**src/rtl/mgt_01_fp_mul_normround_pkg.sv**
```systemverilog
// Shared types and constants for the FP multiply normalise/round stage.
package mgt_01_fp_mul_normround_pkg;

  localparam int unsigned XLEN    = 32;
  localparam int unsigned EXP_W   = 10;
  localparam int unsigned MANT_W  = 23;
  localparam int unsigned PROD_W  = 48;
  localparam int unsigned BIAS    = 127;
  localparam int unsigned EXP_MAX = 255;

  localparam logic [XLEN-1:0] CANON_NAN = 32'h7FC0_0000;

  typedef enum logic [1:0] {
    ST_IDLE,
    ST_NORMALIZE,
    ST_ROUND,
    ST_VALID
  } state_e;

  typedef enum logic [2:0] {
    RM_RNE = 3'd0,
    RM_RTZ = 3'd1,
    RM_RDN = 3'd2,
    RM_RUP = 3'd3,
    RM_RMM = 3'd4
  } rm_e;

  typedef struct packed {
    logic nv;
    logic dz;
    logic of;
    logic uf;
    logic nx;
  } fflags_t;

  // Assemble a binary32 word from its fields.
  function automatic logic [XLEN-1:0] pack_fp(input logic s, input logic [7:0] e,
                                              input logic [MANT_W-1:0] m);
    return {s, e, m};
  endfunction

endpackage

```
**src/rtl/mgt_01_fp_mul_normround_if.sv**
```systemverilog
// Operand/result bundle between FP unpack, this stage and the FP writeback.
interface mgt_01_fp_mul_normround_if;
  import mgt_01_fp_mul_normround_pkg::*;

  logic [2*XLEN-1:0] product_i;
  logic              product_valid_i;
  logic              sign_i;
  logic [EXP_W-1:0]  exp_sum_i;
  logic [2:0]        rm_i;
  logic              invalid_i;
  logic              is_nan_i;
  logic              is_inf_i;
  logic              is_zero_i;
  logic [XLEN-1:0]   result_o;
  logic [4:0]        fflags_o;
  logic              valid_o;
  logic              busy_o;

  modport master (
    output product_i, product_valid_i, sign_i, exp_sum_i, rm_i,
           invalid_i, is_nan_i, is_inf_i, is_zero_i,
    input  result_o, fflags_o, valid_o, busy_o
  );

  modport slave (
    input  product_i, product_valid_i, sign_i, exp_sum_i, rm_i,
           invalid_i, is_nan_i, is_inf_i, is_zero_i,
    output result_o, fflags_o, valid_o, busy_o
  );

endinterface

```
**src/rtl/mgt_01_fp_mul_normround_fp_round_incr.sv**
```systemverilog
// Rounding decision and mantissa increment; shared with the FP add path.
module fp_round_incr
  import mgt_01_fp_mul_normround_pkg::*;
(
  input  logic [MANT_W-1:0] mant,
  input  logic              g,
  input  logic              s,
  input  logic              sign,
  input  logic [2:0]        rm,
  output logic [MANT_W-1:0] mant_rnd_c,
  output logic              carry_c,
  output logic              inexact_c
);

  localparam int unsigned SUM_W = MANT_W + 1;

  logic up;

  // Unlisted encodings fall back to round-to-nearest-even.
  always_comb begin
    up = 1'b0;
    case (rm)
      RM_RTZ:  up = 1'b0;
      RM_RDN:  up = sign & (g | s);
      RM_RUP:  up = ~sign & (g | s);
      RM_RMM:  up = g;
      default: up = g & (s | mant[0]);
    endcase
  end

  assign {carry_c, mant_rnd_c} = {1'b0, mant} + SUM_W'(up);
  assign inexact_c = g | s;

endmodule

```
**src/rtl/mgt_01_fp_mul_normround.sv**
```systemverilog
// Post-multiply stage: normalise the 48-bit mantissa product, round, and pack binary32 + fflags.
module mgt_01_fp_mul_normround
  import mgt_01_fp_mul_normround_pkg::*;
(
  input logic                      clk_i,
  input logic                      clk_en_i,
  input logic                      rst_n_i,
  mgt_01_fp_mul_normround_if.slave bus
);

  localparam int unsigned NEXP_W = EXP_W + 1;

  state_e                   state_q;
  logic [PROD_W-1:0]        prod_q;
  logic                     sign_q;
  logic [EXP_W-1:0]         exp_q;
  logic [2:0]               rm_q;
  logic                     invalid_q, nan_q, inf_q, zero_q;
  logic [MANT_W-1:0]        mant_q;
  logic                     g_q, s_q;
  logic signed [NEXP_W-1:0] nexp_q;

  logic [MANT_W-1:0]        mant_rnd_c;
  logic                     carry_c, inexact_c;
  logic signed [NEXP_W-1:0] exp_ext_c, fexp_c;
  logic [XLEN-1:0]          res_c, inf_c, max_c;
  fflags_t                  flags_c;
  logic                     unused_hi_c;

  // Upper product bits are always zero for binary32 mantissas.
  assign unused_hi_c = ^bus.product_i[2*XLEN-1:PROD_W];

  fp_round_incr u_round (
    .mant       (mant_q),
    .g          (g_q),
    .s          (s_q),
    .sign       (sign_q),
    .rm         (rm_q),
    .mant_rnd_c (mant_rnd_c),
    .carry_c    (carry_c),
    .inexact_c  (inexact_c)
  );

  // One extra exponent bit so the +1 from normalise and round carry cannot wrap.
  assign exp_ext_c = $signed({exp_q[EXP_W-1], exp_q});
  assign fexp_c    = nexp_q + $signed({{EXP_W{1'b0}}, carry_c});
  assign inf_c     = pack_fp(sign_q, 8'hFF, '0);
  assign max_c     = pack_fp(sign_q, 8'hFE, '1);

  // Final result selection: specials, overflow, underflow, then normal.
  always_comb begin
    res_c   = '0;
    flags_c = '0;
    if (invalid_q) begin
      res_c      = CANON_NAN;
      flags_c.nv = 1'b1;
    end else if (nan_q) begin
      res_c = CANON_NAN;
    end else if (inf_q) begin
      res_c = inf_c;
    end else if (zero_q) begin
      res_c = pack_fp(sign_q, 8'h00, '0);
    end else if (fexp_c >= $signed(NEXP_W'(EXP_MAX))) begin
      flags_c.of = 1'b1;
      flags_c.nx = 1'b1;
      case (rm_q)
        RM_RTZ:  res_c = max_c;
        RM_RDN:  res_c = sign_q ? inf_c : max_c;
        RM_RUP:  res_c = sign_q ? max_c : inf_c;
        default: res_c = inf_c;
      endcase
    end else if (fexp_c <= $signed(NEXP_W'(0))) begin
      res_c      = pack_fp(sign_q, 8'h00, '0);
      flags_c.uf = 1'b1;
      flags_c.nx = 1'b1;
    end else begin
      res_c      = pack_fp(sign_q, fexp_c[7:0], mant_rnd_c);
      flags_c.nx = inexact_c;
    end
  end

  always_ff @(posedge clk_i) begin
    if (!rst_n_i) begin
      state_q      <= ST_IDLE;
      bus.result_o <= '0;
      bus.fflags_o <= '0;
      bus.valid_o  <= 1'b0;
      bus.busy_o   <= 1'b0;
    end else if (clk_en_i) begin
      case (state_q)
        ST_IDLE: begin
          bus.valid_o <= 1'b0;
          if (bus.product_valid_i) begin
            prod_q     <= bus.product_i[PROD_W-1:0];
            sign_q     <= bus.sign_i;
            exp_q      <= bus.exp_sum_i;
            rm_q       <= bus.rm_i;
            invalid_q  <= bus.invalid_i;
            nan_q      <= bus.is_nan_i;
            inf_q      <= bus.is_inf_i;
            zero_q     <= bus.is_zero_i;
            bus.busy_o <= 1'b1;
            state_q    <= ST_NORMALIZE;
          end
        end
        // Leading one sits at bit 47 or 46 since subnormals are already flushed.
        ST_NORMALIZE: begin
          if (prod_q[PROD_W-1]) begin
            mant_q <= prod_q[46:24];
            g_q    <= prod_q[23];
            s_q    <= |prod_q[22:0];
            nexp_q <= exp_ext_c + $signed(NEXP_W'(1));
          end else begin
            mant_q <= prod_q[45:23];
            g_q    <= prod_q[22];
            s_q    <= |prod_q[21:0];
            nexp_q <= exp_ext_c;
          end
          state_q <= ST_ROUND;
        end
        ST_ROUND: begin
          bus.result_o <= res_c;
          bus.fflags_o <= flags_c;
          bus.valid_o  <= 1'b1;
          state_q      <= ST_VALID;
        end
        ST_VALID: begin
          bus.valid_o <= 1'b0;
          bus.busy_o  <= 1'b0;
          state_q     <= ST_IDLE;
        end
        default: state_q <= ST_IDLE;
      endcase
    end
  end

endmodule

```
**src/flat_wrapper.sv**
```systemverilog
// flat-port wrapper written by rule: the top's interface ports become plain ports
module mgt_01_fp_mul_normround_flat import mgt_01_fp_mul_normround_pkg::*;
  (clk_i, clk_en_i, rst_n_i, bus_product_i, bus_product_valid_i, bus_sign_i, bus_exp_sum_i, bus_rm_i, bus_invalid_i, bus_is_nan_i, bus_is_inf_i, bus_is_zero_i, bus_result_o, bus_fflags_o, bus_valid_o, bus_busy_o);
  mgt_01_fp_mul_normround_if bus_i ();
  input logic clk_i;
  input logic clk_en_i;
  input logic rst_n_i;
  input wire logic [$bits(bus_i.product_i)-1:0] bus_product_i;
  input wire logic [$bits(bus_i.product_valid_i)-1:0] bus_product_valid_i;
  input wire logic [$bits(bus_i.sign_i)-1:0] bus_sign_i;
  input wire logic [$bits(bus_i.exp_sum_i)-1:0] bus_exp_sum_i;
  input wire logic [$bits(bus_i.rm_i)-1:0] bus_rm_i;
  input wire logic [$bits(bus_i.invalid_i)-1:0] bus_invalid_i;
  input wire logic [$bits(bus_i.is_nan_i)-1:0] bus_is_nan_i;
  input wire logic [$bits(bus_i.is_inf_i)-1:0] bus_is_inf_i;
  input wire logic [$bits(bus_i.is_zero_i)-1:0] bus_is_zero_i;
  output wire logic [$bits(bus_i.result_o)-1:0] bus_result_o;
  output wire logic [$bits(bus_i.fflags_o)-1:0] bus_fflags_o;
  output wire logic [$bits(bus_i.valid_o)-1:0] bus_valid_o;
  output wire logic [$bits(bus_i.busy_o)-1:0] bus_busy_o;
  assign bus_i.product_i = bus_product_i;
  assign bus_i.product_valid_i = bus_product_valid_i;
  assign bus_i.sign_i = bus_sign_i;
  assign bus_i.exp_sum_i = bus_exp_sum_i;
  assign bus_i.rm_i = bus_rm_i;
  assign bus_i.invalid_i = bus_invalid_i;
  assign bus_i.is_nan_i = bus_is_nan_i;
  assign bus_i.is_inf_i = bus_is_inf_i;
  assign bus_i.is_zero_i = bus_is_zero_i;
  assign bus_result_o = bus_i.result_o;
  assign bus_fflags_o = bus_i.fflags_o;
  assign bus_valid_o = bus_i.valid_o;
  assign bus_busy_o = bus_i.busy_o;
  mgt_01_fp_mul_normround u_core (.clk_i(clk_i), .clk_en_i(clk_en_i), .rst_n_i(rst_n_i), .bus(bus_i));
endmodule
```
**config.mk**
```make
export PLATFORM = asap7
export DESIGN_NAME = mgt_01_fp_mul_normround_flat
export DESIGN_NICKNAME = d
export VERILOG_FILES = /design/src/rtl/mgt_01_fp_mul_normround_pkg.sv /design/src/rtl/mgt_01_fp_mul_normround_if.sv /design/src/rtl/mgt_01_fp_mul_normround_fp_round_incr.sv /design/src/rtl/mgt_01_fp_mul_normround.sv /design/src/flat_wrapper.sv
export SDC_FILE = /design/constraint.sdc
export NUM_CORES = 1
export LEC_CHECK = 0
export ABC_AREA = 1
export BUFFER_PORTS_ARGS = -buffer_cell BUFx2_ASAP7_75t_R
export CORE_MARGIN = 1.5
export CORE_UTILIZATION = 45
export CORNER = BC
export DETAILED_ROUTE_END_ITERATION = 8
export GPL_ROUTABILITY_DRIVEN = 0
export HOLD_SLACK_MARGIN = 12.0
export PLACE_DENSITY = 0.67
export SYNTH_ARGS = -nofsm -noshare
export SYNTH_HDL_FRONTEND = slang
export SYNTH_SLANG_ARGS = --single-unit
```
**constraint.sdc**
```tcl
# times in ps, capacitances in fF
create_clock -name clk_i -period 340 [get_ports clk_i]
set_clock_uncertainty 5 [all_clocks]
set_input_delay 68 -clock clk_i [delete_from_list [all_inputs] [get_ports clk_i]]
set_output_delay 68 -clock clk_i [all_outputs]
set_load 10 [all_outputs]
```
==> impl_summary.log, run 1 <==
INFO  metric cts-buffers-inserted = 17
INFO  metric min_delay_worst_endpoint = u_core.invalid_q
INFO  metric ys.warnings.count = 1
INFO  metric drt_first_iter_violations = 117
INFO  metric vias_in_the_first_global_route = 6302
INFO  metric timing.hold.worst_path_depth = 2
INFO  metric clock_sink_count = 142
INFO  metric worst_pin_slew = 120 ps
INFO  metric core_area = 239 µm²
INFO  metric layout.nets = 1119
INFO  metric ff2ff_setup_slack = 5 ps
INFO  metric share_of_the_clock_period_used_by_the_worst_path_after_layout = 98.5%
INFO  metric total_power = 2.66 mW
INFO  metric power_density = 20400 nW/µm²
INFO  metric placement_rows = 57
INFO  metric layout.filler_cells = 1310
INFO  metric floorplan.die_area = 345 µm²
INFO  metric cts_tree = done
INFO  metric r2r_cells = 16
INFO  metric final_util = 54.5%
INFO  metric netlist_top_cells_area = DFFHQNx1_ASAP7_75t_R 38%, NAND2x1_ASAP7_75t_R 14%, OA21x2_ASAP7_75t_R 6.6%, AOI21x1_ASAP7_75t_R 5.8%, INVx1_ASAP7_75t_R 4.4%
INFO  metric seqCellArea = 41.5 µm²
INFO  metric static_power_due_to_leakage = 83.6 nW
INFO  metric minimum_clock_period_after_layout = 335 ps
INFO  metric drt_first_pass_iters = 4
INFO  metric cp.required = 383 ps
INFO  metric num_vias = 7117
INFO  metric dieWidth = 18.6 µm
INFO  metric max-vdd-ir-drop = 5.72 mV
INFO  metric cp_max_fo = 13
INFO  metric path_class = flip-flop to flip-flop
INFO  metric route.final.wire_length = 1860 µm
INFO  metric max-slew-margin-rel = 62.6%
INFO  metric layoutNonFillerInstCount = 1159
INFO  metric multi_input_comb_area = 58.9 µm²
INFO  metric routed_vias_inst = 6.14
INFO  metric sequential_element_share_of_the_synthesized_area = 37.9%
INFO  metric globalRoute.totalOverflow = 0
INFO  metric clk-insertion-delay-late = 62 ps
INFO  metric min-delay-path-class = primary input to flip-flop
INFO  metric netlist_instances = 869
INFO  metric drcViolationCount = 0
INFO  metric total_placed_cells_including_tap_cells = 1065
INFO  metric drive_above_1_share = 37.7%
INFO  metric detail-route-antenna-nets = 0
INFO  metric fin_hold_ws = 15.7 ps
INFO  metric cts.path.max_buffers = 2
INFO  metric die_h = 18.6 µm
INFO  metric fmaxAchievable = 2.98 GHz
INFO  metric total_routing_resource_utilization_after_global_routing = 6.54%
INFO  metric rsz0062_at_grt = true
INFO  metric startpoint_type = flip-flop
INFO  metric setup_tns = 0 ps
INFO  metric ctsHtreeMaxLevel = 4
INFO  metric critical_path.reg2reg.startpoint = u_core.rm_q[2]
INFO  metric synthDistinctLibCells = 36
INFO  metric m3_routed_wirelength = 790 µm
INFO  metric flow.area_growth_from_synthesis = 19.5%
INFO  metric num_antenna_cells = 0
INFO  metric hpwl = 1390 µm
INFO  metric hold_path.startpoint = bus_invalid_i
INFO  metric critPathCaptureType = flip-flop
INFO  metric routed-wl-m4 = 137 µm
INFO  metric timing.max_cap.violations = 0
INFO  metric r2r_endpoint = u_core.bus.result_o[15]
INFO  metric worst_setup_hold_path_clk_slew = 13 ps
INFO  metric port_buffers = 107
INFO  metric postSynthNetCount = 955
INFO  metric arrival = 378 ps
INFO  metric avgSynthCellArea = 0.126 µm²
INFO  metric timing.final.setup_violations = 0
INFO  metric synthDominantAreaCellType = DFFHQNx1_ASAP7_75t_R
INFO  metric drv_slew = 0
INFO  metric timing.final.hold_violations = 0
INFO  metric grt_pass1_wl = 2980 µm
INFO  metric drt-wirelength-per-cell = 1.61 µm
INFO  metric synthDominantCellAreaShare = 37.9%
INFO  metric outcome = finished, final reports clean
INFO  metric clock_tree.root_cell = BUFx4_ASAP7_75t_R
INFO  metric cell_area_after_synthesis = 109 µm²
INFO  metric detail_route.wirelength.m2 = 871 µm
INFO  metric floorplan.initialDensity = 45.6%
INFO  metric design.portCount = 125
INFO  metric grt_max_degree = 48
INFO  metric ys_ff_latch = 142
-- routing by layer --
metal,GRT usage (%),part of all wire [%],vias to the layer above
M7,0,0,-
M5,2.30,3.3,0
M3,11.0,42,223
M2,16.0,47,3725
M1,-,-,3111
M6,0,0,0
M4,3.17,7.4,58
-- synthesized netlist by cell type --
| master | count |
|---|---|
| NAND2x1_ASAP7_75t_R | 177 |
| DFFHQNx1_ASAP7_75t_R | 142 |
| INVx1_ASAP7_75t_R | 110 |
| OA21x2_ASAP7_75t_R | 71 |
| AOI21x1_ASAP7_75t_R | 54 |
| AO21x1_ASAP7_75t_R | 46 |
| BUFx2_ASAP7_75t_R | 40 |
| NOR2x1_ASAP7_75t_R | 40 |
| OAI21x1_ASAP7_75t_R | 38 |
| XOR2x2_ASAP7_75t_R | 28 |
| OA211x2_ASAP7_75t_R | 22 |
| AND2x2_ASAP7_75t_R | 17 |
| AND3x1_ASAP7_75t_R | 17 |
| NAND2x2_ASAP7_75t_R | 13 |
| OR4x1_ASAP7_75t_R | 9 |
| AND4x1_ASAP7_75t_R | 5 |
| BUFx3_ASAP7_75t_R | 5 |
| NAND3x1_ASAP7_75t_R | 5 |
| AND5x1_ASAP7_75t_R | 3 |
| AO22x1_ASAP7_75t_R | 3 |
| BUFx6f_ASAP7_75t_R | 3 |
| BUFx4f_ASAP7_75t_R | 2 |
| INVx2_ASAP7_75t_R | 2 |
| NAND3x2_ASAP7_75t_R | 2 |
| NOR2x2_ASAP7_75t_R | 2 |
| NOR3x1_ASAP7_75t_R | 2 |
| OAI22x1_ASAP7_75t_R | 2 |
| AOI211x1_ASAP7_75t_R | 1 |
| AOI221x1_ASAP7_75t_R | 1 |
| AOI22x1_ASAP7_75t_R | 1 |
| BUFx12f_ASAP7_75t_R | 1 |
| NOR3x2_ASAP7_75t_R | 1 |
| OR2x2_ASAP7_75t_R | 1 |
| OR3x1_ASAP7_75t_R | 1 |
| TIELOx1_ASAP7_75t_R | 1 |
| XOR2x1_ASAP7_75t_R | 1 |
-- layout make-up --
cell class | count | area share (%)
tap | 114 | 2.55
inverter | 112 | 3.78
timing repair buffer | 196 | 11.8
tie | 1 | 0.0335
clock inverter | 6 | 0.648
clock buffer | 25 | 4.27
multi-input combinational | 563 | 45.2
sequential | 142 | 31.8
-- state kept, by name (all words and copies together), names as in the netlist, 2 cells and up --
| register | cells |
|---|---|
| u_core.state_q | 2 |
| u_core.prod_q | 48 |
| u_core.exp_q | 10 |
| u_core.rm_q | 3 |
| u_core.nexp_q | 11 |
| u_core.bus.result_o | 32 |
| u_core.bus.fflags_o | 4 |
| u_core.mant_q | 23 |
-- worst max-delay path by stage --
stage,from,endpoint,slack [ps],depth (start not counted)
5_1_grt,u_core.rm_q[2],u_core.bus.result_o[15],-7,16
6_report,u_core.rm_q[2],u_core.bus.result_o[15],5,16
4_1_cts,u_core.rm_q[0],u_core.bus.result_o[15],2,15
3_5_place_dp,u_core.rm_q[2],u_core.bus.result_o[11],-3,15
2_1_floorplan,u_core.rm_q[1],u_core.bus.result_o[1],16,17
3_3_place_gp,u_core.rm_q[2],u_core.bus.result_o[11],-0.5,15
-- power breakdown --
part | switching [mW] | total (mW) | internal, mW
Combinational | 0.467 | 0.907 | 0.439
Clock | 0.278 | 0.756 | 0.478
Sequential | 0.132 | 0.993 | 0.861
Total | 0.877 | 2.66 | 1.78
-- cells in the final DEF, fill, tap and decap left out, types with 28 or more instances in the layout --
master,netlist,final
AOI21x1_ASAP7_75t_R,54,54
INVx1_ASAP7_75t_R,110,110
OA21x2_ASAP7_75t_R,71,71
BUFx2_ASAP7_75t_R,40,157
AO21x1_ASAP7_75t_R,46,46
XOR2x2_ASAP7_75t_R,28,28
NAND2x1_ASAP7_75t_R,177,174
BUFx3_ASAP7_75t_R,5,32
OAI21x1_ASAP7_75t_R,38,38
DFFHQNx1_ASAP7_75t_R,142,139
NOR2x1_ASAP7_75t_R,40,39
-- worst max-delay path: stages, from the launching register on --
cell and delay, ps:
DFFHQNx2_ASAP7_75t_R 53, INVx2_ASAP7_75t_R 12, OR4x1_ASAP7_75t_R 26, NAND2x1_ASAP7_75t_R 12
AOI21x1_ASAP7_75t_R 13, NAND3x2_ASAP7_75t_R 23, NOR2x1_ASAP7_75t_R 13, NAND3x1_ASAP7_75t_R 20
NOR3x1_ASAP7_75t_R 24, INVx1_ASAP7_75t_R 12, NAND2x1_ASAP7_75t_R 11, NAND2x1_ASAP7_75t_R 16
OAI21x1_ASAP7_75t_R 16, BUFx10_ASAP7_75t_R 23, OAI21x1_ASAP7_75t_R 14, NAND2x1_ASAP7_75t_R 9
AOI21x1_ASAP7_75t_R 10
-- cell families after synthesis --
kind of cell	after synthesis	share of synthesized area, %
xor+xnor	29	4.27
simple gates	295	25.7
other cells	1	0.0401
flops	142	37.9
compound gates	239	23.6
buf+inv	163	8.44
-- per-stage QoR --
stage / worst slack (ps) / instance area [µm²]
floorplan: 16.2 / 109
global placement: -0.539 / 119
detailed placement: -3.34 / 119
CTS: 1.67 / 125
global route: -7.18 / 130
finish: 4.95 / 130
-- repair_timing --
item | in CTS | in global routing
hold buffers | 4 | 45
gates resized for setup | 2 | 16
setup buffers | 0 | 12
endpoints found under the hold margin | 4 | 45
setup endpoints to repair | 19 | 26
cloned | 0 | 2
pin swaps | 0 | 32
(Power assumes the default switching activity.)
==> run 2, diff against run 1 <==
- CORE_ASPECT_RATIO: not set -> 0.7
==> run 2 against run 1 <==
Compared with the run above:
- non-clock buffer count rose by 23
- sequential cell count did not move
- first-iteration DRC count up 42%
- worst hold slack got worse by 0.53 ps
- sequential share of layout area down 0.63 points
- routed wire length up 8.6%
- via count up 3.9%
- total power increased by 1.9%
- count of clock-buffer cells in the layout is 3 lower
- largest cell class unchanged
- highest routed layer unchanged
==> impl_summary.log, run 2 (synthesized netlist as in run 1, its figures left out) <==
INFO  metric worstSetupStartpoint = u_core.rm_q[0] (was u_core.rm_q[2])
INFO  metric static_power_due_to_leakage = 86.3 nW (was 83.6 nW)
INFO  metric placement_rows = 47 (was 57)
INFO  metric drcViolationCount = 0 (unchanged)
INFO  metric worst_setup_hold_path_clk_slew = 13 ps (about the same)
INFO  metric crit_buf_inv = 2 (was 3)
INFO  metric drt-wirelength-per-cell = 1.74 µm (was 1.61 µm)
INFO  metric timing.max_cap.violations = 0 (unchanged)
INFO  metric layout.nets = 1142 (was 1119)
INFO  metric layout.cells.most_common_list = 175 x NAND2x1_ASAP7_75t_R, 165 x BUFx2_ASAP7_75t_R, 139 x DFFHQNx1_ASAP7_75t_R, 109 x INVx1_ASAP7_75t_R, 71 x OA21x2_ASAP7_75t_R (was 174 x NAND2x1_ASAP7_75t_R, 157 x BUFx2_ASAP7_75t_R, 139 x DFFHQNx1_ASAP7_75t_R, 110 x INVx1_ASAP7_75t_R, 71 x OA21x2_ASAP7_75t_R)
INFO  metric rsz0062_at_grt = true (unchanged)
INFO  metric power_density = 20300 nW/µm² (was 20400 nW/µm²)
INFO  metric clock_sink_count = 142 (unchanged)
INFO  metric route.final.wire_length = 2020 µm (was 1860 µm)
INFO  metric pre_cts_slack = 2.80 ps (was -3.34 ps)
INFO  metric hold_path.startpoint = bus_product_i[40] (was bus_invalid_i)
INFO  metric r2r_endpoint = u_core.bus.result_o[12] (was u_core.bus.result_o[15])
INFO  metric total_placed_cells_including_tap_cells = 1050 (was 1065)
INFO  metric registers.top_by_ff_count = u_core.prod_q (unchanged)
INFO  metric drive_above_1_share = 39.0% (was 37.7%)
INFO  metric min-delay-path-class = primary input to flip-flop (unchanged)
INFO  metric ctsHtreeMaxLevel = 4 (unchanged)
INFO  metric reg.largest.list = u_core.prod_q: 48 flops, u_core.bus.result_o: 32 flops, u_core.mant_q: 23 flops (unchanged)
INFO  metric worst_pin_slew = 124 ps (was 120 ps)
INFO  metric critPathMaxStageDelay = 54 ps (was 53 ps)
INFO  metric crit_path_cell_trace = OR4x1 -> NAND2x1 -> AOI21x1 -> NAND3x2 -> NOR2x1 -> NAND3x1 -> BUFx3 -> XOR2x2 -> NOR3x1 -> NAND2x1 -> OAI21x1 -> BUFx6f -> OAI21x1 -> NAND2x1 -> AOI21x1 (was INVx2 -> OR4x1 -> NAND2x1 -> AOI21x1 -> NAND3x2 -> NOR2x1 -> NAND3x1 -> NOR3x1 -> INVx1 -> NAND2x1 -> NAND2x1 -> OAI21x1 -> BUFx10 -> OAI21x1 -> NAND2x1 -> AOI21x1)
INFO  metric cts.path.max_buffers = 2 (unchanged)
INFO  metric critPathCaptureType = flip-flop (unchanged)
INFO  metric globalRoute.totalOverflow = 0 (unchanged)
INFO  metric path_class = flip-flop to flip-flop (unchanged)
INFO  metric fmaxAchievable = 2.97 GHz (was 2.98 GHz)
INFO  metric max-vdd-ir-drop = 6.00 mV (was 5.72 mV)
INFO  metric core_area = 236 µm² (was 239 µm²)
INFO  metric hpwl = 1470 µm (was 1390 µm)
INFO  metric minimum_clock_period_after_layout = 337 ps (was 335 ps)
INFO  metric r2r_cells = 15 (was 16)
INFO  metric num_vias = 7397 (was 7117)
INFO  metric port_buffers = 107 (unchanged)
INFO  metric cp.required = 383 ps (about the same)
INFO  metric min_delay_worst_endpoint = u_core.prod_q[40] (was u_core.invalid_q)
INFO  metric timing.final.setup_violations = 0 (unchanged)
INFO  metric cts_tree = done (unchanged)
INFO  metric die_h = 16.0 µm (was 18.6 µm)
INFO  metric vias_in_the_first_global_route = 6862 (was 6302)
INFO  metric top_cell_by_count_worst_path = NAND2x1_ASAP7_75t_R (unchanged)
INFO  metric final.setup.worst_slack = 2.98 ps (was 4.95 ps)
INFO  metric startpoint_type = flip-flop (unchanged)
INFO  metric num_antenna_cells = 0 (unchanged)
INFO  metric layout.filler_cells = 1267 (was 1310)
INFO  metric max-slew-margin-rel = 61.3% (was 62.6%)
INFO  metric grt_max_degree = 48 (unchanged)
INFO  metric floorplan.die_area = 347 µm² (was 345 µm²)
INFO  metric multi_input_comb_area = 58.8 µm² (was 58.9 µm²)
INFO  metric layout_commonest_cell = NAND2x1_ASAP7_75t_R (unchanged)
INFO  metric clk-insertion-delay-late = 63 ps (was 62 ps)
INFO  metric total_power = 2.70 mW (was 2.66 mW)
INFO  metric total_routing_resource_utilization_after_global_routing = 7.01% (was 6.54%)
INFO  metric outcome = finished, final reports clean (unchanged)
INFO  metric layoutNonFillerInstCount = 1163 (was 1159)
INFO  metric share_of_the_clock_period_used_by_the_worst_path_after_layout = 99.1% (was 98.5%)
INFO  metric dieWidth = 21.6 µm (was 18.6 µm)
INFO  metric arrival = 380 ps (was 378 ps)
INFO  metric detail-route-antenna-nets = 0 (unchanged)
INFO  metric drv_slew = 0 (unchanged)
INFO  metric largest_register_ffs = 48 (unchanged)
INFO  metric ff2ff_setup_slack = 3 ps (was 5 ps)
INFO  metric flow.area_growth_from_synthesis = 21.9% (was 19.5%)
INFO  metric grt_pass1_wl = 3170 µm (was 2980 µm)
INFO  metric floorplan.initialDensity = 46.3% (was 45.6%)
INFO  metric cp_max_fo = 9 (was 13)
INFO  metric design.portCount = 125 (unchanged)
INFO  metric routed_vias_inst = 6.36 (was 6.14)
INFO  metric cts-buffers-inserted = 17 (unchanged)
INFO  metric critPathTopFamily = simple AND/OR/NAND/NOR gates (unchanged)
INFO  metric clock_tree.root_cell = BUFx4_ASAP7_75t_R (unchanged)
INFO  metric timing.hold.worst_path_depth = 2 (unchanged)
INFO  metric drt_first_pass_iters = 4 (unchanged)
INFO  metric seqCellArea = 41.5 µm² (unchanged)
INFO  metric timing.final.hold_violations = 0 (unchanged)
INFO  metric drt_first_iter_violations = 166 (was 117)
INFO  metric critical_path.reg2reg.startpoint = u_core.rm_q[0] (was u_core.rm_q[2])
INFO  metric critPathSlowestCell = DFFHQNx2_ASAP7_75t_R (unchanged)
-- run 2: metal layers --
metal	wire, µm	global-route usage (%)
M7	0	0
M6	0	0
M5	79	2.42
M4	111	2.73
M3	951	13.2
M2	878	16.0
-- run 2: area by class of cell --
| type | count | area share [%] |
|---|---|---|
| Clock buffer | 22 | 3.93 |
| Clock inverter | 10 | 1.68 |
| Inverter | 112 | 3.71 |
| Multi-Input combinational cell | 563 | 44.2 |
| Sequential cell | 142 | 31.1 |
| Tap cell | 94 | 2.06 |
| Tie cell | 1 | 0.0329 |
| Timing Repair Buffer | 219 | 13.3 |
-- run 2: stage by stage --
stage	hold WS [ps]	utilization [%]	instance area, µm²	setup TNS (ps)
floorplan	30.1	-	109	0
global placement	31.1	50.4	119	0
detailed placement	31.3	50.4	119	0
CTS	12.1	54.2	128	0
global route	11.6	56.5	133	-169
finish	15.2	56.5	133	0
-- run 2: worst max-delay path by stage --
| stage | cells after the start | endpoint | slack (ps) |
|---|---|---|---|
| global route | 15 | u_core.bus.result_o[8] | -8 |
| CTS | 17 | u_core.bus.result_o[12] | 0.1 |
| finish | 15 | u_core.bus.result_o[12] | 3 |
| global placement | 16 | u_core.bus.result_o[12] | 4 |
| floorplan | 17 | u_core.bus.result_o[1] | 16 |
| detailed placement | 16 | u_core.bus.result_o[12] | 3 |
-- run 2: timing repair --
| action | 4_1_cts | 5_1_grt |
|---|---|---|
| endpoints found under the setup margin | 0 | 32 |
| hold endpoints to repair | 22 | 36 |
| resized for setup | 0 | 16 |
| setup buffers | 0 | 21 |
| hold buffers | 22 | 36 |
-- run 2: report_power, final --
group / total, mW / switching, mW / leakage (nW) / internal, mW
combinational: 0.937 / 0.480 / 58.7 / 0.457
sequential: 0.988 / 0.128 / 21.5 / 0.860
clock: 0.780 / 0.312 / 6.10 / 0.468
total: 2.70 / 0.920 / 86.3 / 1.79
-- run 2: worst register-to-register path, stage by stage (launching register included) --
cell and delay [ps]:
DFFHQNx2_ASAP7_75t_R 54, OR4x1_ASAP7_75t_R 33, NAND2x1_ASAP7_75t_R 13, AOI21x1_ASAP7_75t_R 15
NAND3x2_ASAP7_75t_R 22, NOR2x1_ASAP7_75t_R 13, NAND3x1_ASAP7_75t_R 22, BUFx3_ASAP7_75t_R 19
XOR2x2_ASAP7_75t_R 26, NOR3x1_ASAP7_75t_R 10, NAND2x1_ASAP7_75t_R 13, OAI21x1_ASAP7_75t_R 18
BUFx6f_ASAP7_75t_R 24, OAI21x1_ASAP7_75t_R 16, NAND2x1_ASAP7_75t_R 9, AOI21x1_ASAP7_75t_R 10
==> run 3, diff against run 2 <==
- ABC_AREA: 1 -> not set
- clock period: 340 -> 315 ps (I/O delays scaled with it)
==> run 3 against run 2 <==
Compared with the run above:
- first-iteration DRC count is 1.8% lower
- via count decreased by 4.4%
- global-route usage increased by 0.34 points
- non-clock buffer count decreased by 5
- count of clock-buffer cells in the layout shrank 1
- synthesized cell count down 10%
- worst hold slack improved by 1.8 ps
- sequential power rose by 8%
- routed wire length shrank 3.3%
- critical path depth shrank 5
- design area decreased by 8.7%
- critical path type unchanged
- critical endpoint is now u_core.bus.result_o[19]
- largest cell class unchanged
==> impl_summary.log, run 3 <==
INFO  metric ys_ff_latch = 142 (unchanged)
INFO  metric postSynthNetCount = 866 (was 955)
INFO  metric registers.top_by_ff_count = u_core.prod_q (unchanged)
INFO  metric synthDominantAreaCellType = DFFHQNx1_ASAP7_75t_R (unchanged)
INFO  metric worst_setup_hold_path_clk_slew = 16 ps (was 13 ps)
INFO  metric arrival = 357 ps (was 380 ps)
INFO  metric num_antenna_cells = 0 (unchanged)
INFO  metric post_synth_most_frequent_cells = 142 x DFFHQNx1_ASAP7_75t_R, 121 x AO21x1_ASAP7_75t_R, 103 x INVx1_ASAP7_75t_R, 75 x NOR2x1_ASAP7_75t_R, 44 x BUFx2_ASAP7_75t_R (was 177 x NAND2x1_ASAP7_75t_R, 142 x DFFHQNx1_ASAP7_75t_R, 110 x INVx1_ASAP7_75t_R, 71 x OA21x2_ASAP7_75t_R, 54 x AOI21x1_ASAP7_75t_R)
INFO  metric final_util = 56.3% (was 56.5%)
INFO  metric drcViolationCount = 0 (unchanged)
INFO  metric post-synth-top-count-cell = DFFHQNx1_ASAP7_75t_R (was NAND2x1_ASAP7_75t_R)
INFO  metric startpoint_type = flip-flop (unchanged)
INFO  metric outcome = finished, final reports clean (unchanged)
INFO  metric power_density = 20400 nW/µm² (was 20300 nW/µm²)
INFO  metric critPathCaptureType = flip-flop (unchanged)
INFO  metric total_placed_cells_including_tap_cells = 965 (was 1050)
INFO  metric netlist_top_cells_area = DFFHQNx1_ASAP7_75t_R 41%, AO21x1_ASAP7_75t_R 11%, NOR2x1_ASAP7_75t_R 6.6%, INVx1_ASAP7_75t_R 4.5%, NAND2x1_ASAP7_75t_R 3.8% (was DFFHQNx1_ASAP7_75t_R 38%, NAND2x1_ASAP7_75t_R 14%, OA21x2_ASAP7_75t_R 6.6%, AOI21x1_ASAP7_75t_R 5.8%, INVx1_ASAP7_75t_R 4.4%)
INFO  metric timing.final.hold_violations = 0 (unchanged)
INFO  metric sequential_element_share_of_the_synthesized_area = 41.5% (was 37.9%)
INFO  metric hpwl = 1440 µm (was 1470 µm)
INFO  metric worst_pin_slew = 109 ps (was 124 ps)
INFO  metric drt_first_iter_violations = 163 (was 166)
INFO  metric drt_first_pass_iters = 4 (unchanged)
INFO  metric top_cell_by_count_worst_path = OR4x1_ASAP7_75t_R (was NAND2x1_ASAP7_75t_R)
INFO  metric layout_commonest_cell = BUFx2_ASAP7_75t_R (was NAND2x1_ASAP7_75t_R)
INFO  metric cell_area_after_synthesis = 99.9 µm² (was 109 µm²)
INFO  metric total_routing_resource_utilization_after_global_routing = 7.35% (was 7.01%)
INFO  metric die_h = 15.5 µm (was 16.0 µm)
INFO  metric routed_vias_inst = 6.66 (was 6.36)
INFO  metric setup_bufs_post_cts = 0 (unchanged)
INFO  metric detail-route-antenna-nets = 0 (unchanged)
INFO  metric synthDistinctLibCells = 43 (was 36)
INFO  metric clk-insertion-delay-late = 65 ps (was 63 ps)
INFO  metric layoutNonFillerInstCount = 1063 (was 1163)
INFO  metric ys.warnings.count = 1 (unchanged)
INFO  metric share_of_the_clock_period_used_by_the_worst_path_after_layout = 97.5% (was 99.1%)
INFO  metric crit_buf_inv = 1 (was 2)
INFO  metric critPathMaxStageDelay = 39 ps (was 54 ps)
INFO  metric cts_tree = done (unchanged)
INFO  metric grt_max_degree = 67 (was 48)
INFO  metric placement_rows = 45 (was 47)
INFO  metric crit_path_cell_trace = OR5x1 -> OR4x1 -> NOR3x2 -> NAND2x2 -> OR3x1 -> OR4x1 -> AOI22x1 -> BUFx10 -> AND5x1 -> OA21x2 (was OR4x1 -> NAND2x1 -> AOI21x1 -> NAND3x2 -> NOR2x1 -> NAND3x1 -> BUFx3 -> XOR2x2 -> NOR3x1 -> NAND2x1 -> OAI21x1 -> BUFx6f -> OAI21x1 -> NAND2x1 -> AOI21x1)
INFO  metric setup_tns = 0 ps (unchanged)
INFO  metric synthArstFlopShare = 0% (unchanged)
INFO  metric layout.cells.most_common_list = 173 x BUFx2_ASAP7_75t_R, 141 x DFFHQNx1_ASAP7_75t_R, 121 x AO21x1_ASAP7_75t_R, 103 x INVx1_ASAP7_75t_R, 75 x NOR2x1_ASAP7_75t_R (was 175 x NAND2x1_ASAP7_75t_R, 165 x BUFx2_ASAP7_75t_R, 139 x DFFHQNx1_ASAP7_75t_R, 109 x INVx1_ASAP7_75t_R, 71 x OA21x2_ASAP7_75t_R)
INFO  metric globalRoute.totalOverflow = 0 (unchanged)
INFO  metric cts.path.max_buffers = 2 (unchanged)
INFO  metric drive_above_1_share = 39.1% (was 39.0%)
INFO  metric ctsHtreeMaxLevel = 4 (unchanged)
INFO  metric grt_pass1_wl = 3060 µm (was 3170 µm)
INFO  metric timing.max_cap.violations = 0 (unchanged)
INFO  metric layout.nets = 1046 (was 1142)
INFO  metric num_vias = 7075 (was 7397)
INFO  metric design.portCount = 125 (unchanged)
INFO  metric clock_tree.root_cell = BUFx4_ASAP7_75t_R (unchanged)
INFO  metric drv_slew = 0 (unchanged)
INFO  metric floorplan.initialDensity = 46.3% (about the same)
INFO  metric cts-buffers-inserted = 17 (unchanged)
INFO  metric cp.required = 365 ps (was 383 ps)
INFO  metric max-vdd-ir-drop = 4.78 mV (was 6.00 mV)
INFO  metric avgSynthCellArea = 0.128 µm² (was 0.126 µm²)
INFO  metric fmaxAchievable = 3.26 GHz (was 2.97 GHz)
INFO  metric port_buffers = 107 (unchanged)
INFO  metric max-slew-margin-rel = 66.0% (was 61.3%)
INFO  metric route.final.wire_length = 1960 µm (was 2020 µm)
INFO  metric vias_in_the_first_global_route = 6222 (was 6862)
INFO  metric largest_register_ffs = 48 (unchanged)
INFO  metric cp_max_fo = 29 (was 9)
INFO  metric reg.largest.list = u_core.prod_q: 48 flops, u_core.bus.result_o: 32 flops, u_core.mant_q: 23 flops (unchanged)
INFO  metric flow.area_growth_from_synthesis = 21.7% (was 21.9%)
INFO  metric synthFlopType = DFFHQNx1_ASAP7_75t_R (unchanged)
INFO  metric rsz0062_at_grt = false (was true)
INFO  metric ff2ff_setup_slack = 8 ps (was 3 ps)
INFO  metric path_class = flip-flop to flip-flop (unchanged)
INFO  metric core_area = 216 µm² (was 236 µm²)
INFO  metric synthDominantCellAreaShare = 41.5% (was 37.9%)
INFO  metric critPathSlowestCell = DFFHQNx1_ASAP7_75t_R (was DFFHQNx2_ASAP7_75t_R)
INFO  metric clock_sink_count = 142 (unchanged)
INFO  metric static_power_due_to_leakage = 78.1 nW (was 86.3 nW)
INFO  metric dieWidth = 20.8 µm (was 21.6 µm)
INFO  metric timing.final.setup_violations = 0 (unchanged)
INFO  metric netlist_instances = 780 (was 869)
INFO  metric drt-wirelength-per-cell = 1.84 µm (was 1.74 µm)
INFO  metric min-delay-path-class = primary input to flip-flop (unchanged)
INFO  metric floorplan.die_area = 322 µm² (was 347 µm²)
INFO  metric critPathTopFamily = simple AND/OR/NAND/NOR gates (unchanged)
INFO  metric minimum_clock_period_after_layout = 307 ps (was 337 ps)
-- run 3: changes by cell type after synthesis, sizes merged, moves of 12 or more --
cell | previous run | this run
AND4 | 5 | 17
AO21 | 46 | 121
AOI21 | 54 | 4
NAND2 | 190 | 44
NOR2 | 42 | 75
OA21 | 71 | 26
OAI21 | 38 | 19
OR3 | 1 | 20
XOR2 | 29 | 16
-- run 3: cell type report --
cell class / instances / area, µm²
clock buffers: 21 / 4.39
clock inverters: 11 / 1.95
fillers: 1138 / 94.3
inverters: 103 / 4.51
multi-input cells: 481 / 49.9
flip-flops and latches: 142 / 41.4
well taps: 90 / 2.62
tie cells: 1 / 0.0437
repair buffers: 214 / 16.7
-- run 3: logic make-up (layout without fill, tap and decap cells) --
logic type      Yosys count  count (layout)  synth area share (%)
simple gates            235             235                  22.2
compound gates          223             223                  23.7
buf+inv                 156             349                  8.86
flops                   142             142                  41.5
xor+xnor                 22              22                  3.53
fa+ha+maj                 1               1                 0.131
other cells               1               1                0.0438
-- run 3: path summary, 6_finish.rpt --
check	cells after the start	endpoint	startpoint
max	10	u_core.bus.result_o[19]	u_core.mant_q[5]
min	3	u_core.prod_q[41]	bus_product_i[41]
max reg2reg	10	u_core.bus.result_o[19]	u_core.mant_q[5]
min reg2reg	1	u_core.bus.result_o[25]	u_core.bus.result_o[25]
-- run 3: timing repair --
item | in CTS | in global routing
resized for setup | 1 | 3
endpoints found under the setup margin | 6 | 12
hold buffers | 66 | 0
pin swaps | 0 | 0
endpoints found under the hold margin | 66 | 0
-- run 3: metal layers --
layer,global-route usage (%),vias to the layer above,wire (µm)
M1,-,2982,-
M2,20.5,3711,995
M3,10.7,324,718
M4,2.76,58,181
M5,2.56,0,59
M6,0,0,0
M7,0,-,0
-- run 3: through the flow --
step | power [mW] | instance area, µm² | hold slack (ps) | setup WS (ps)
after floorplan | 1.63 | 99.9 | 31.4 | 0.369
after global placement | 1.74 | 110 | 37.7 | 5.12
after detailed placement | 1.74 | 110 | 37.5 | 3.31
after CTS | 2.48 | 121 | 15.3 | 5.09
after global routing | 2.55 | 122 | 14.3 | 0.568
final | 2.48 | 122 | 17.0 | 8.01
-- run 3: power by group --
group	switching (mW)	internal, mW	leakage, nW
registers	0.142	0.924	22.5
logic	0.315	0.364	50.5
clock network	0.313	0.419	5.08
-- run 3: worst register-to-register path, stage delays in order (launching register included) --
cell and delay, ps:
DFFHQNx1_ASAP7_75t_R 39, OR5x1_ASAP7_75t_R 37, OR4x1_ASAP7_75t_R 34, NOR3x2_ASAP7_75t_R 16
NAND2x2_ASAP7_75t_R 15, OR3x1_ASAP7_75t_R 25, OR4x1_ASAP7_75t_R 32, AOI22x1_ASAP7_75t_R 14
BUFx10_ASAP7_75t_R 23, AND5x1_ASAP7_75t_R 42, OA21x2_ASAP7_75t_R 18
